File: config.mk
export PLATFORM = asap7
export DESIGN_NAME = ntt_out_drain
export DESIGN_NICKNAME = d
export VERILOG_FILES = /design/src/rtl/ntt_drain_pkg.sv /design/src/rtl/drain_fifo.sv /design/src/rtl/ntt_out_drain.sv
export SDC_FILE = /design/constraint.sdc
export NUM_CORES = 1
export LEC_CHECK = 0
export BUFFER_PORTS_ARGS = -buffer_cell BUFx2_ASAP7_75t_R
export CAP_MARGIN = 20
export CORE_MARGIN = 0.75
export CORE_UTILIZATION = 35
export CORNER = WC
export DETAILED_ROUTE_END_ITERATION = 10
export HOLD_SLACK_MARGIN = 15.0
export PLACE_DENSITY = 0.53
export SLEW_MARGIN = 25
export SYNTH_ARGS = -nofsm -noshare
export SYNTH_HDL_FRONTEND = slang
export SYNTH_HIERARCHICAL = 1
export SYNTH_MINIMUM_KEEP_SIZE = 0
export SYNTH_SLANG_ARGS = --single-unit
export TNS_END_PERCENT = 30
File: constraint.sdc
# times in ps, capacitances in fF
create_clock -name clk -period 685 [get_ports clk]
set_clock_uncertainty 20 [all_clocks]
set_input_delay 137 -clock clk [delete_from_list [all_inputs] [get_ports clk]]
set_output_delay 137 -clock clk [all_outputs]
set_load 0.5 [all_outputs]
File: src/rtl/ntt_drain_pkg.sv
// Shared types and helpers for the NTT output drain sequencer.
package ntt_drain_pkg;

    typedef enum logic [1:0] {
        IDLE  = 2'd0,
        RUN   = 2'd1,
        FLUSH = 2'd2
    } drain_state_e;

    localparam int BANK_NUM     = 16;
    localparam int BITREV_MAX_W = 8;

    // Reverses the low 'width' bits of idx; bits above 'width' come back zero.
    function automatic logic [BITREV_MAX_W-1:0] bit_rev(
        input logic [BITREV_MAX_W-1:0] idx,
        input int unsigned             width
    );
        logic [BITREV_MAX_W-1:0] r;
        r = {BITREV_MAX_W{1'b0}};
        for (int i = 0; i < BITREV_MAX_W; i++) begin
            for (int j = 0; j < BITREV_MAX_W; j++) begin
                if (i + j == int'(width) - 1) begin
                    r[i] = idx[j];
                end
            end
        end
        return r;
    endfunction

endpackage

File: src/rtl/drain_fifo.sv
// Small shift-register FIFO: entry 0 is the registered head, so the read side
// never sees a combinational path from the write data.
module drain_fifo #(
    parameter int WIDTH = 8,
    parameter int DEPTH = 3,
    parameter int CNT_W = $clog2(DEPTH + 1)
) (
    input  logic             clk,
    input  logic             rst,
    input  logic             wr_en_i,
    input  logic [WIDTH-1:0] wr_data_i,
    input  logic             rd_en_i,
    output logic [WIDTH-1:0] rd_data_o,
    output logic             rd_valid_o,
    output logic [CNT_W-1:0] count_o
);
    localparam int IDX_W = $clog2(DEPTH);

    logic [DEPTH-1:0][WIDTH-1:0] mem_q, mem_d;
    logic [CNT_W-1:0]            cnt_q, cnt_d;
    logic                        valid_q, valid_d;
    logic                        pop_s, push_s;
    logic [IDX_W-1:0]            wr_idx_s;

    // Next-state: pop shifts toward the head, push lands behind the last live entry.
    always_comb begin
        mem_d    = mem_q;
        cnt_d    = cnt_q;
        pop_s    = rd_en_i & valid_q;
        push_s   = wr_en_i & ((cnt_q != CNT_W'(DEPTH)) | pop_s);
        wr_idx_s = IDX_W'(pop_s ? (cnt_q - CNT_W'(1)) : cnt_q);
        if (pop_s) begin
            for (int i = 0; i < DEPTH - 1; i++) begin
                mem_d[i] = mem_q[i + 1];
            end
            cnt_d = cnt_d - CNT_W'(1);
        end else begin
            cnt_d = cnt_d;
        end
        if (push_s) begin
            mem_d[wr_idx_s] = wr_data_i;
            cnt_d           = cnt_d + CNT_W'(1);
        end else begin
            cnt_d = cnt_d;
        end
        valid_d = (cnt_d != CNT_W'(0));
    end

    // Storage, occupancy and head-valid registers.
    always_ff @(posedge clk) begin
        if (rst) begin
            mem_q   <= '0;
            cnt_q   <= CNT_W'(0);
            valid_q <= 1'b0;
        end else begin
            mem_q   <= mem_d;
            cnt_q   <= cnt_d;
            valid_q <= valid_d;
        end
    end

    assign rd_data_o  = mem_q[0];
    assign rd_valid_o = valid_q;
    assign count_o    = cnt_q;

endmodule

File: src/rtl/ntt_out_drain.sv
// Drains all banks row by row through the 16:1 output mux into a valid/ready stream.
// Build option NTT_DRAIN_BITREV_EN: bank index within a row issued in bit-reversed order.
`ifndef D_width
`define D_width 32
`endif
`ifndef POW_RADIX_K1
`define POW_RADIX_K1 4
`endif
module ntt_out_drain
    import ntt_drain_pkg::*;
#(
    parameter int D_WIDTH = `D_width,
    parameter int SEL_W   = `POW_RADIX_K1,
    parameter int DEPTH   = 64,
    parameter int ADDR_W  = $clog2(DEPTH),
    parameter int RD_LAT  = 1
) (
    input  logic               clk,
    input  logic               rst,
    input  logic               start,
    output logic               busy,
    output logic               done,
    output logic               bank_rd_en,
    output logic [ADDR_W-1:0]  bank_rd_addr,
    output logic [SEL_W-1:0]   sel_out,
    input  logic [D_WIDTH-1:0] Q_out,
    output logic [D_WIDTH-1:0] out_data,
    output logic               out_valid,
    input  logic               out_ready,
    output logic               out_last
);
    localparam int BANKS      = 1 << SEL_W;
    localparam int FIFO_DEPTH = RD_LAT + 2;
    localparam int CNT_W      = SEL_W + ADDR_W;
    localparam int FCNT_W     = $clog2(FIFO_DEPTH + 1);
    localparam logic [CNT_W-1:0] LAST_BEAT = CNT_W'(BANKS * DEPTH - 1);

    drain_state_e               state_q;
    logic [CNT_W-1:0]           beat_q;
    logic                       busy_q, done_q, rd_en_q;
    logic [ADDR_W-1:0]          addr_q;
    logic [SEL_W-1:0]           iss_bank_q;
    logic                       iss_last_q;
    logic [RD_LAT-1:0][SEL_W-1:0] sel_pipe_q;
    logic [RD_LAT-1:0]          vld_pipe_q;
    logic [RD_LAT-1:0]          last_pipe_q;

    logic [SEL_W-1:0]   nat_bank_s, bank_s;
    logic [ADDR_W-1:0]  row_s;
    logic               last_s, issue_s, credit_s, pop_s, fifo_last_s;
    int                 inflight_s;
    logic [FCNT_W-1:0]  fifo_cnt_s;
    logic [D_WIDTH-1:0] fifo_data_s;

    // Beat index to (row, bank) and issue decision under the credit rule.
    always_comb begin
        nat_bank_s = beat_q[SEL_W-1:0];
        row_s      = beat_q[CNT_W-1:SEL_W];
`ifdef NTT_DRAIN_BITREV_EN
        bank_s     = SEL_W'(bit_rev(BITREV_MAX_W'(nat_bank_s), SEL_W));
`else
        bank_s     = nat_bank_s;
`endif
        last_s     = (beat_q == LAST_BEAT);
        pop_s      = out_valid & out_ready;
        inflight_s = int'(rd_en_q);
        for (int i = 0; i < RD_LAT; i++) begin
            inflight_s = inflight_s + int'(vld_pipe_q[i]);
        end
        // A head leaving this cycle frees its slot in time for the new read.
        credit_s = (int'(fifo_cnt_s) + inflight_s - int'(pop_s)) < FIFO_DEPTH;
        if ((state_q == IDLE && start) || state_q == RUN) begin
            issue_s = credit_s;
        end else begin
            issue_s = 1'b0;
        end
    end

    // Sequencer FSM with issue registers and the select/valid/last pipes.
    always_ff @(posedge clk) begin
        if (rst) begin
            state_q     <= IDLE;
            beat_q      <= CNT_W'(0);
            busy_q      <= 1'b0;
            done_q      <= 1'b0;
            rd_en_q     <= 1'b0;
            addr_q      <= ADDR_W'(0);
            iss_bank_q  <= SEL_W'(0);
            iss_last_q  <= 1'b0;
            sel_pipe_q  <= '0;
            vld_pipe_q  <= '0;
            last_pipe_q <= '0;
        end else begin
            done_q         <= 1'b0;
            rd_en_q        <= issue_s;
            vld_pipe_q[0]  <= rd_en_q;
            sel_pipe_q[0]  <= iss_bank_q;
            last_pipe_q[0] <= iss_last_q;
            for (int i = 1; i < RD_LAT; i++) begin
                vld_pipe_q[i]  <= vld_pipe_q[i-1];
                sel_pipe_q[i]  <= sel_pipe_q[i-1];
                last_pipe_q[i] <= last_pipe_q[i-1];
            end
            if (issue_s) begin
                addr_q     <= row_s;
                iss_bank_q <= bank_s;
                iss_last_q <= last_s;
                beat_q     <= last_s ? CNT_W'(0) : beat_q + CNT_W'(1);
            end
            case (state_q)
                IDLE: begin
                    if (start) begin
                        state_q <= RUN;
                        busy_q  <= 1'b1;
                    end
                end
                RUN: begin
                    if (issue_s && last_s) begin
                        state_q <= FLUSH;
                    end
                end
                FLUSH: begin
                    if (pop_s && fifo_last_s) begin
                        state_q <= IDLE;
                        busy_q  <= 1'b0;
                        done_q  <= 1'b1;
                    end
                end
                default: begin
                    state_q <= IDLE;
                    busy_q  <= 1'b0;
                end
            endcase
        end
    end

    drain_fifo #(
        .WIDTH (D_WIDTH + 1),
        .DEPTH (FIFO_DEPTH),
        .CNT_W (FCNT_W)
    ) u_fifo (
        .clk        (clk),
        .rst        (rst),
        .wr_en_i    (vld_pipe_q[RD_LAT-1]),
        .wr_data_i  ({last_pipe_q[RD_LAT-1], Q_out}),
        .rd_en_i    (out_ready),
        .rd_data_o  ({fifo_last_s, fifo_data_s}),
        .rd_valid_o (out_valid),
        .count_o    (fifo_cnt_s)
    );

    assign busy         = busy_q;
    assign done         = done_q;
    assign bank_rd_en   = rd_en_q;
    assign bank_rd_addr = addr_q;
    assign sel_out      = sel_pipe_q[RD_LAT-1];
    assign out_data     = fifo_data_s;
    assign out_last     = fifo_last_s;

endmodule

Word-level counts from Yosys, hierarchy flattened --
Index checks and enable logic that the tools add are counted.
Operators by class: reduce and logical (&&, ||, !) cells 10, $add $sub $neg 6, mux-type cells 17, equality and inequality tests 7, $lt $le $gt $ge 3, bitwise operators 5
Operators by type and width (number):
- 66-bit two-way mux | 2
- 99-bit bitwise mux | 1
- 33-bit demux with 2-bit select | 1
- 33-bit two-way mux | 1
- 10-bit by 1-bit adder with 10-bit output (second input constant) | 1
- 10-bit equality test (second input constant) | 1
- 10-bit two-way mux | 1
- 2-bit two-way mux | 5
- 2-bit inequality test (second input constant) | 3
- 2-bit case mux with 3 select lines | 1
- 3-bit AND reduction | 2
- 1-bit logical AND | 4
- 4-bit by 3-bit < comparator with 1-bit output (second input constant) | 1
- 1-bit two-way mux | 4
- 3-bit by 1-bit subtractor with 4-bit output | 1
- 2-bit by 2-bit adder with 3-bit output | 1
- 2-bit by 3-bit < comparator with 1-bit output (second input constant) | 1
- 1-bit case mux with 3 select lines | 1
- 1-bit by 1-bit adder with 2-bit output | 1
- 2-bit by 1-bit adder with 2-bit output (second input constant) | 1
- 1-bit bitwise AND | 2
- 2-bit by 1-bit equality test with 1-bit output (second input constant) | 1
- 2-bit equality test (second input constant) | 1
- 2-bit by 1-bit greater-or-equal comparator with 1-bit output (second input constant) | 1
- 8 further kinds | 9
Word-level totals: bits in registers 134, input bits 36

Depth between registers and ports, before layout --
Gate-level depths: netlist of the first run.
depth after elaboration 8, mapped depth 12

Hierarchy --
The synthesis of the first run kept the hierarchy.
Modules (own cells, without submodules):
- drain_fifo | sequential area each 29.743 µm², instances 1, cells an instance 740, area each 92.160 µm²
- ntt_out_drain | sequential area each 9.331 µm², instances 1, cells an instance 157, area each 20.339 µm²

Worst setup path after synthesis of the first run --
No wires, ideal clock.
kind register to register, start point reg u_fifo.valid_q, in the netlist u_fifo/rd_valid_o, end point reg beat_q[4], slack 73.4 ps, buffers on the path 5, cell stages (with the launch flop) 13, data arrival time 564.1 ps, data required time 637.4 ps, period minus slack after synthesis 611.6 ps, path through DFFHQNx1 -> INVx2 -> BUFx2 -> BUFx3 -> AND2x2 -> MAJx2 -> NOR2x2 -> OR3x1 -> BUFx2 -> BUFx2 -> OAI21x1 -> OA211x2 -> BUFx2
On the way: word-level cells in the longest chain between the ends 4
Ends and longest elaborated chain:
- start, declared | RTL line drain_fifo.sv:21 | logic valid_q, valid_d;
- start signal, assigned | RTL line drain_fifo.sv:58 | valid_q <= valid_d;
- 1-bit bitwise AND | RTL line ntt_out_drain.sv:65 | pop_s = out_valid & out_ready;
- 3-bit by 1-bit subtractor with 4-bit output | RTL line ntt_out_drain.sv:71 | credit_s = (int'(fifo_cnt_s) + inflight_s - int'(pop_s)) < FIFO_DEPTH;
- 4-bit by 3-bit < comparator with 1-bit output | RTL line ntt_out_drain.sv:71
- 1-bit two-way mux | RTL line ntt_out_drain.sv:72 | if ((state_q == IDLE && start) || state_q == RUN) begin
- end signal, assigned | RTL line ntt_out_drain.sv:108 | beat_q <= last_s ? CNT_W'(0) : beat_q + CNT_W'(1);
- end, declared | RTL line ntt_out_drain.sv:39 | logic [CNT_W-1:0] beat_q;
No other way between the ends. A chain may end at the register's enable or synchronous reset.

Worst setup path in the final report of the first run --
start point reg u_fifo.valid_q, in the netlist u_fifo/rd_valid_o, end point out out_valid
RTL lines:
- end, declared | RTL line ntt_out_drain.sv:28 | output logic out_valid,
No word-level cell between the ends.

==> results.toml, run 1 <==
[power]
peakVddDrop_mv = 1.37
p_leak_nw = 1550
pwr_density_cell_nw_per_um2 = 4590

[sta]
fmax_mhz = 1630
rsz0062_at_grt = "no"
finalSetupViolCount = 0
fin_crit_sh_pct = 89.3
slew_viol_final = 0
max-slew-margin-rel_pct = 30.8
tns_ps = 0
min_period_ps = 612
worstMarginPinSlew_ps = 221
finalHoldViolations = 0
layout_setup_ws_ps = 73.0

[placed_design]
hpwl_um = 1500
gp_congestion = 0.538
place_ws_ps = 105
port-buffer-count = 82

[critical_path]
cp_max_fo = 52
worst-path-stages = 3
slowest_stage = "DFFHQNx1"
worstSetupEndpointType = "output pin"
startpoint_type = "register"
cp_cell_sequence = "INVx3 -> BUFx3 -> BUFx2"
reg2reg_depth = 8
worst-setup-path-type = "register to output pin"
critPathTopFamily = "buffers and inverters"
max_stage_delay_ps = 114
crit_buf_inv = 3
cp.arrival_ps = 455
critical_path_required_ps = 528

[die]
die_area_um2 = 377
coreArea_um2 = 319
fp.dieH_um = 19.4
num_io_pins = 83
die_width_um = 19.4
initial_core_util_pct = 35.3
num_rows = 66

[yosys]
syn_inst = 897
syn_area_um2 = 112
avgSynthCellArea_um2 = 0.125
async_reset_ff_share_pct = 0
synthesis.nets = 933
yosys.area.top_type = "DFFHQNx1"
ys_seq_area_share_pct = 34.7
synth_seq_cells = 134
synth_top_area_share_pct = 34.7
yosys_warnings = 33
yosys-top-cells-area = "DFFHQNx1 (35%), OA211x2 (19%), AO21x1 (11%), BUFx2 (7.2%), AO211x2 (6.8%)"
synthFlopType = "DFFHQNx1"
ys_types = 31

[cts]
cts_tree = "done"
postCtsSetupRepairBufs = 0
clockBufferDepth = 2
clkTransAtPathRegs_ps = 23
cts_made_buffers = 17
ctsResizeCount = 0
clock_latency_ps = 127
cts_sinks = 134
htree_levels = 4
cts_root_buffer = "BUFx4"
hold_buffers = 0

[global_route]
grt_pass1_wl_um = 3860
grt_pass1_vias = 7128
overflow = 0
grt_max_degree = 66
globalRouteTotalUtil_pct = 7.99

[route]
totalWireLength_um = 2480
dr.first_iter.drc_count = 241
postRouteAntennaNets = 0
first_pass_iters = 5
via_per_inst = 7.70
drc = 0
vias = 7765
avgRoutedWirePerCell_um = 2.46

[finish]
fill_cells = 1568
seq_area_um2 = 39.1
n_antenna_cell = 0
final_nets = 900
synthToLayoutAreaGrowth_pct = 3.24
multi_input_area_um2 = 52.7
drive_gt1_share_pct = 47.2

[job]
cap_viol_max_count = 0

[hold_path]
holdPathStages = 1
min_path_type = "register to register"

[status]
status = "finished clean"
## stage by stage
step	hold WS [ps]	total power, mW	instances	instance area, um^2	utilization (%)
3_3_place_gp	56.5	0.324	974	110	34.4
6_report	56.7	0.533	1009	116	36.5
2_1_floorplan	53.4	0.314	897	112	-
4_1_cts	57.3	0.536	1009	116	36.5
3_5_place_dp	56.2	0.325	977	110	34.6
5_1_grt	57.2	0.549	1009	116	36.5
## flip-flops by register name, summed over array words and instances, names as in the netlist
name and cells:
u_fifo/mem_q 66, u_fifo/rd_data_o 33, beat_q 10, bank_rd_addr 6, iss_bank_q 4, sel_out 4
state_q 2, u_fifo/count_o 2, bank_rd_en 1, busy 1, done 1, iss_last_q 1
last_pipe_q 1, u_fifo/rd_valid_o 1, vld_pipe_q 1
## layout by cell type (no fill, tap or decap), types with 2 or more instances in the layout
cell / netlist / routed
OA211x2: 181 / 181
AO21x1: 140 / 139
DFFHQNx1: 134 / 134
INVx1: 125 / 123
BUFx2: 111 / 96
AND2x2: 35 / 35
AO211x2: 33 / 33
BUFx10: 0 / 16
NAND2x1: 14 / 14
OAI21x1: 12 / 12
BUFx3: 11 / 10
NOR2x1: 9 / 9
AOI21x1: 8 / 8
OR3x1: 7 / 7
INVx3: 0 / 7
AND3x1: 6 / 6
OA21x2: 6 / 6
BUFx4f: 0 / 4
BUFx24: 0 / 4
BUFx6f: 40 / 4
INVx2: 3 / 3
OR4x1: 3 / 3
NOR3x1: 3 / 3
OR4x2: 2 / 2
OR5x1: 2 / 2
OR2x2: 2 / 2
AND4x1: 2 / 2
INVx4: 1 / 2
## cells by family (layout without fill, tap and decap cells)
logic type | after synthesis | after routing | share of synthesized area, %
AOI/OAI and AO/OA | 382 | 382 | 39.4
adders and majority gates | 1 | 1 | 0.117
buffers and inverters | 292 | 272 | 18.4
DFF | 134 | 134 | 34.7
and+or+nand+nor | 88 | 88 | 7.34
## worst register-to-register path: cells and delay by family, from the launching register on
| kind | cells | stage delay [ps] |
|---|---|---|
| simple gates | 4 | 216 |
| buf+inv | 2 | 119 |
| flops | 1 | 115 |
| compound gates | 2 | 81 |
## cell usage after synthesis, types with 3 or more instances
cell and n:
OA211x2 181, AO21x1 140, DFFHQNx1 134, INVx1 125, BUFx2 111, BUFx6f 40, AND2x2 35, AO211x2 33
NAND2x1 14, OAI21x1 12, BUFx3 11, NOR2x1 9, AOI21x1 8, OR3x1 7, AND3x1 6, OA21x2 6
INVx2 3, NOR3x1 3, OR4x1 3
## cell type report
type                       instances  area share, %
timing repair buffer             110           7.32
inverter                         130           5.08
multi-input combinational        471           45.4
tap                              132           3.31
clock inverter                     7          0.477
sequential                       134           33.6
clock buffer                      25           4.77
## power breakdown
| group | internal, mW | switching, mW | total [mW] |
|---|---|---|---|
| Combinational | 0.0500 | 0.0555 | 0.107 |
| Sequential | 0.207 | 0.00564 | 0.213 |
| Clock | 0.137 | 0.0770 | 0.214 |
## per-layer routing
metal / wire length (um) / vias to the layer above / global-route usage [%] / share of wire [%]
M7: 0 / - / 0 / 0
M6: 0 / 0 / 0 / 0
M5: 58 / 0 / 2.06 / 2.3
M4: 166 / 62 / 2.09 / 6.7
M3: 1200 / 376 / 15.9 / 48
M2: 1050 / 4346 / 18.8 / 42
M1: - / 2981 / - / -
## worst paths after layout
check | startpoint | end | slack, ps
worst min-delay path | iss_bank_q[0] | sel_out[0] | 57
worst max register to register | u_fifo/rd_valid_o | beat_q[4] | 124
worst max-delay path | u_fifo/rd_valid_o | out_valid | 73
worst min register to register | iss_bank_q[0] | sel_out[0] | 57
No activity file was read; power rests on OpenSTA's default activity.
==> run 2, diff against run 1 <==
- ABC_AREA: default -> 1
==> run 2 against run 1 <==
Maximum frequency up 9.2%; die area is 2.6% lower; final area rose by 3.4%; synthesized cell count down 1.7%; final cell count is 4.5% higher; critical endpoint is now u_fifo/mem_q[81].
==> results.toml, run 2 <==
[sta]
max-slew-margin-rel_pct = 33.1
finalHoldViolations = 0
tns_ps = 0
slew_viol_final = 0
finalSetupViolCount = 0
fin_crit_sh_pct = 81.8
rsz0062_at_grt = "no"
min_period_ps = 561
fmax_mhz = 1780
layout_setup_ws_ps = 124
worstMarginPinSlew_ps = 214

[cts]
postCtsSetupRepairBufs = 0
clkTransAtPathRegs_ps = 24
clock_latency_ps = 124
cts_tree = "done"
ctsResizeCount = 0
cts_sinks = 134
htree_levels = 4
cts_made_buffers = 17
clockBufferDepth = 2
cts_root_buffer = "BUFx4"
hold_buffers = 0

[power]
peakVddDrop_mv = 1.49
p_leak_nw = 1530
pwr_density_cell_nw_per_um2 = 4680

[yosys]
yosys.area.top_type = "DFFHQNx1"
ys_seq_area_share_pct = 35.7
synthFlopType = "DFFHQNx1"
synthesis.nets = 918
yosysMostFrequentCell = "OAI21x1"
avgSynthCellArea_um2 = 0.124
synthTopCellsByCount = "OAI21x1 (182), NAND2x1 (145), DFFHQNx1 (134)"
synth_seq_cells = 134
synth_top_area_share_pct = 35.7
syn_area_um2 = 109
async_reset_ff_share_pct = 0
yosys-top-cells-area = "DFFHQNx1 (36%), OAI21x1 (19%), AOI21x1 (13%), NAND2x1 (12%), BUFx2 (4.9%)"
yosys_warnings = 33
ys_types = 24
syn_inst = 882

[finish]
fill_cells = 1574
n_antenna_cell = 0
final_nets = 947
final_common_cell = "OAI21x1"
drive_gt1_share_pct = 18.4
top_register = "u_fifo/mem_q"
synthToLayoutAreaGrowth_pct = 9.78
final_cell_mix = "OAI21x1 (182), NAND2x1 (145), DFFHQNx1 (133)"
largest_reg_flops = 66
fin_cells = 1054

[die]
initial_core_util_pct = 35.3
coreArea_um2 = 310
num_rows = 65
fp.dieH_um = 19.2
die_width_um = 19.2
die_area_um2 = 368
num_io_pins = 83

[global_route]
overflow = 0
use_m2_pct = 16.8
grt_max_degree = 47
grt_pass1_vias = 6684
globalRouteTotalUtil_pct = 7.15
use_m3_pct = 14.2
use_m4_pct = 2.15
grt.busiest_layer = "M2"
grt_pass1_wl_um = 3340

[route]
totalWireLength_um = 2040
via_per_inst = 6.44
drc = 0
avgRoutedWirePerCell_um = 1.93
dr.first_iter.drc_count = 48
postRouteAntennaNets = 0
first_pass_iters = 4
vias = 6793

[critical_path]
worst-setup-path-type = "register to register"
worstSetupEndpointType = "register"
cp.arrival_ps = 637
cp_max_fo = 46
critical_path_required_ps = 761
startpoint_type = "register"

[placed_design]
dp_cells = 1020
place_ws_ps = 109
hpwl_um = 1340
gp_congestion = 0.511
port-buffer-count = 82

[job]
cap_viol_max_count = 0

[hold_path]
min_path_type = "input pin to register"

[status]
status = "finished clean"
run 2: cells by family (layout without fill, tap and decap cells):
| logic type | Yosys count | count (layout) | synth area share [%] |
|---|---|---|---|
| AOI/OAI and AO/OA | 311 | 311 | 33.2 |
| xor gates and xnor gates | 8 | 8 | 1.17 |
| buffers and inverters | 207 | 249 | 11.5 |
| DFF | 134 | 134 | 35.7 |
| and+or+nand+nor | 222 | 222 | 18.4 |
run 2: stage by stage:
| stage | util, % | hold WS (ps) | total power [mW] | area (um^2) |
|---|---|---|---|---|
| 2_1_floorplan | - | 55.1 | 0.355 | 109 |
| 3_5_place_dp | 36.8 | 57.4 | 0.374 | 114 |
| 3_3_place_gp | 36.7 | 56.8 | 0.374 | 114 |
| 5_1_grt | 38.7 | 27.6 | 0.582 | 120 |
| 6_report | 38.7 | 32.4 | 0.561 | 120 |
| 4_1_cts | 38.6 | 29.2 | 0.567 | 120 |
run 2: worst max-delay path: stages, from the launching register on:
cell and delay [ps]:
DFFHQNx1 123, INVx3 57, BUFx3 100, NAND2x1 53
BUFx5 99, OAI21x1 37, AOI21x1 25
run 2: per-layer routing:
metal	vias up	wire, um
M1	2860	-
M2	3694	895
M3	176	991
M4	61	102
M5	2	47
M6	0	0
M7	-	0
run 2: path summary, 6_finish.rpt:
check / slack [ps] / cells past startpoint / start / endpoint
worst max-delay path: 124 / 6 / u_fifo/count_o[1] / u_fifo/mem_q[81]
worst min-delay path: 32 / 3 / Q_out[7] / u_fifo/mem_q[73]
worst max register to register: 124 / 6 / u_fifo/count_o[1] / u_fifo/mem_q[81]
worst min register to register: 57 / 1 / u_fifo/mem_q[76] / u_fifo/mem_q[76]
run 2: where the power goes:
| part | internal, mW | switching, mW |
|---|---|---|
| Clock | 0.119 | 0.0767 |
| Combinational | 0.0457 | 0.102 |
| Sequential | 0.209 | 0.00757 |
| Total | 0.373 | 0.186 |
run 2: layout make-up:
type,instances,area [um^2],area share [%]
multi-input cells,541,57.7,48.1
well taps,130,3.79,3.16
clock buffers,24,4.83,4.02
repair buffers,104,8.75,7.29
inverters,113,5.21,4.33
flip-flops and latches,134,39.1,32.6
clock inverters,8,0.685,0.571
==> run 3, diff against run 2 <==
- PLACE_DENSITY: 0.53 -> 0.55
- clock period: 685 -> 505 ps (I/O delays scaled with it)
==> run 3 against run 2 <==
Core utilization up 1.8 points; count of clock-buffer cells in the layout increased by 3; sequential power rose by 35%; critical path depth increased by 2; setup slack got worse by 96 ps; register-to-register slack got worse by 96 ps; via count is 4.2% higher; power up 52%; sequential share of layout area fell by 1.5 points; largest power group is now clock.
==> results.toml, run 3 (synthesis results as in run 2) <==
[critical_path]
worst-setup-path-type = "register to register"
reg2reg_depth = 8
cp_max_fo = 32
cp.arrival_ps = 554
critical_path_required_ps = 582
r2r_setup_slack_ps = 28
startpoint_type = "register"
timing.rr.start = "u_fifo/rd_valid_o"
worstSetupEndpointType = "register"
r2r_end = "u_fifo/mem_q[80]"

[placed_design]
port-buffer-count = 82
hpwl_um = 1410
gp_congestion = 0.518

[sta]
min_period_ps = 477
slew_viol_final = 0
finalHoldViolations = 0
tns_ps = 0
fin_crit_sh_pct = 94.4
rsz0062_at_grt = "no"
worstMarginPinSlew_ps = 207
finalSetupViolCount = 0
fmax_mhz = 2100
max-slew-margin-rel_pct = 35.2

[status]
status = "finished clean"

[cts]
htree_levels = 4
ctsResizeCount = 0
postCtsSetupRepairBufs = 0
cts_made_buffers = 17
cts_root_buffer = "BUFx4"
clkTransAtPathRegs_ps = 24
clock_latency_ps = 125
hold_buffers = 35
cts_sinks = 134
cts_tree = "done"
clockBufferDepth = 2

[route]
dr.first_iter.drc_count = 87
wl_m3_um = 1030
via_per_inst = 6.42
wl_m2_um = 904
totalWireLength_um = 2080
avgRoutedWirePerCell_um = 1.88
drc = 0
vias = 7080
postRouteAntennaNets = 0
first_pass_iters = 3
top_layer = "M5"
wl_m4_um = 89

[finish]
final_cell_mix = "OAI21x1 (182), NAND2x1 (145), DFFHQNx1 (133)"
seq_area_um2 = 39.1
n_antenna_cell = 0
largest_reg_flops = 66
top_register = "u_fifo/mem_q"
final_common_cell = "OAI21x1"
synthToLayoutAreaGrowth_pct = 15.0
fill_cells = 1558
final_nets = 995
multi_input_area_um2 = 57.7
drive_gt1_share_pct = 22.4

[die]
num_io_pins = 83
coreArea_um2 = 310
die_area_um2 = 368
fp.dieH_um = 19.2
die_width_um = 19.2
initial_core_util_pct = 35.3
num_rows = 65

[power]
power.total_mw = 0.851
peakVddDrop_mv = 1.98
p_leak_nw = 1620
pwr_density_cell_nw_per_um2 = 6770

[global_route]
grt_pass1_wl_um = 3430
overflow = 0
grt_pass1_vias = 6924
globalRouteTotalUtil_pct = 7.27
grt_max_degree = 43

[hold_path]
min_path_type = "input pin to register"
min_from = "Q_out[26]"
holdPathStages = 4
hold_end = "u_fifo/rd_data_o[26]"

[job]
cap_viol_max_count = 0
## run 3: report_power, final
group / internal [mW] / switching, mW / total, mW
clock network: 0.233 / 0.111 / 0.344
logic: 0.0705 / 0.142 / 0.213
registers: 0.283 / 0.0102 / 0.294
## run 3: worst max-delay path by stage
stage,start,to,slack [ps],cells past startpoint
global route,u_fifo/rd_valid_o,u_fifo/mem_q[68],13,8
detailed placement,out_ready,u_fifo/mem_q[86],29,9
finish,u_fifo/rd_valid_o,u_fifo/mem_q[80],28,8
global placement,out_ready,u_fifo/mem_q[82],33,9
CTS,u_fifo/rd_valid_o,u_fifo/mem_q[97],34,8
floorplan,u_fifo/count_o[1],beat_q[7],26,10
## run 3: final cells by class
| class | instances | share of cell area, % |
|---|---|---|
| tap | 130 | 3.01 |
| inverter | 113 | 4.14 |
| multi-input combinational | 541 | 45.9 |
| sequential | 134 | 31.1 |
| clock buffer | 27 | 5.42 |
| clock inverter | 5 | 0.731 |
| timing repair buffer | 152 | 9.69 |
## run 3: metal layers
layer | track usage (%) | up-vias
M4 | 1.64 | 72
M3 | 14.7 | 203
M6 | 0 | 0
M2 | 17.1 | 3849
M7 | 0 | -
M1 | - | 2956
M5 | 1.87 | 0
## run 3: worst max-delay path, stage by stage, from the launching register on
cell	delay, ps
DFFHQNx2	117
INVx4	31
NAND3x1	31
NAND2x2	36
NOR2x2	31
NAND2x1	33
BUFx5	77
OAI21x1	33
AOI21x1	24
## run 3: through the flow
stage | hold WS [ps] | setup slack [ps] | cell area (um^2) | cells | utilization, %
2_1_floorplan | 55.1 | 25.8 | 109 | 882 | -
3_3_place_gp | 56.5 | 33.5 | 115 | 1035 | 37.3
4_1_cts | 22.2 | 33.8 | 126 | 1102 | 40.6
5_1_grt | 19.0 | 13.2 | 126 | 1102 | 40.6
6_report | 24.7 | 28.1 | 126 | 1102 | 40.6
3_5_place_dp | 57.5 | 28.9 | 115 | 1035 | 37.3
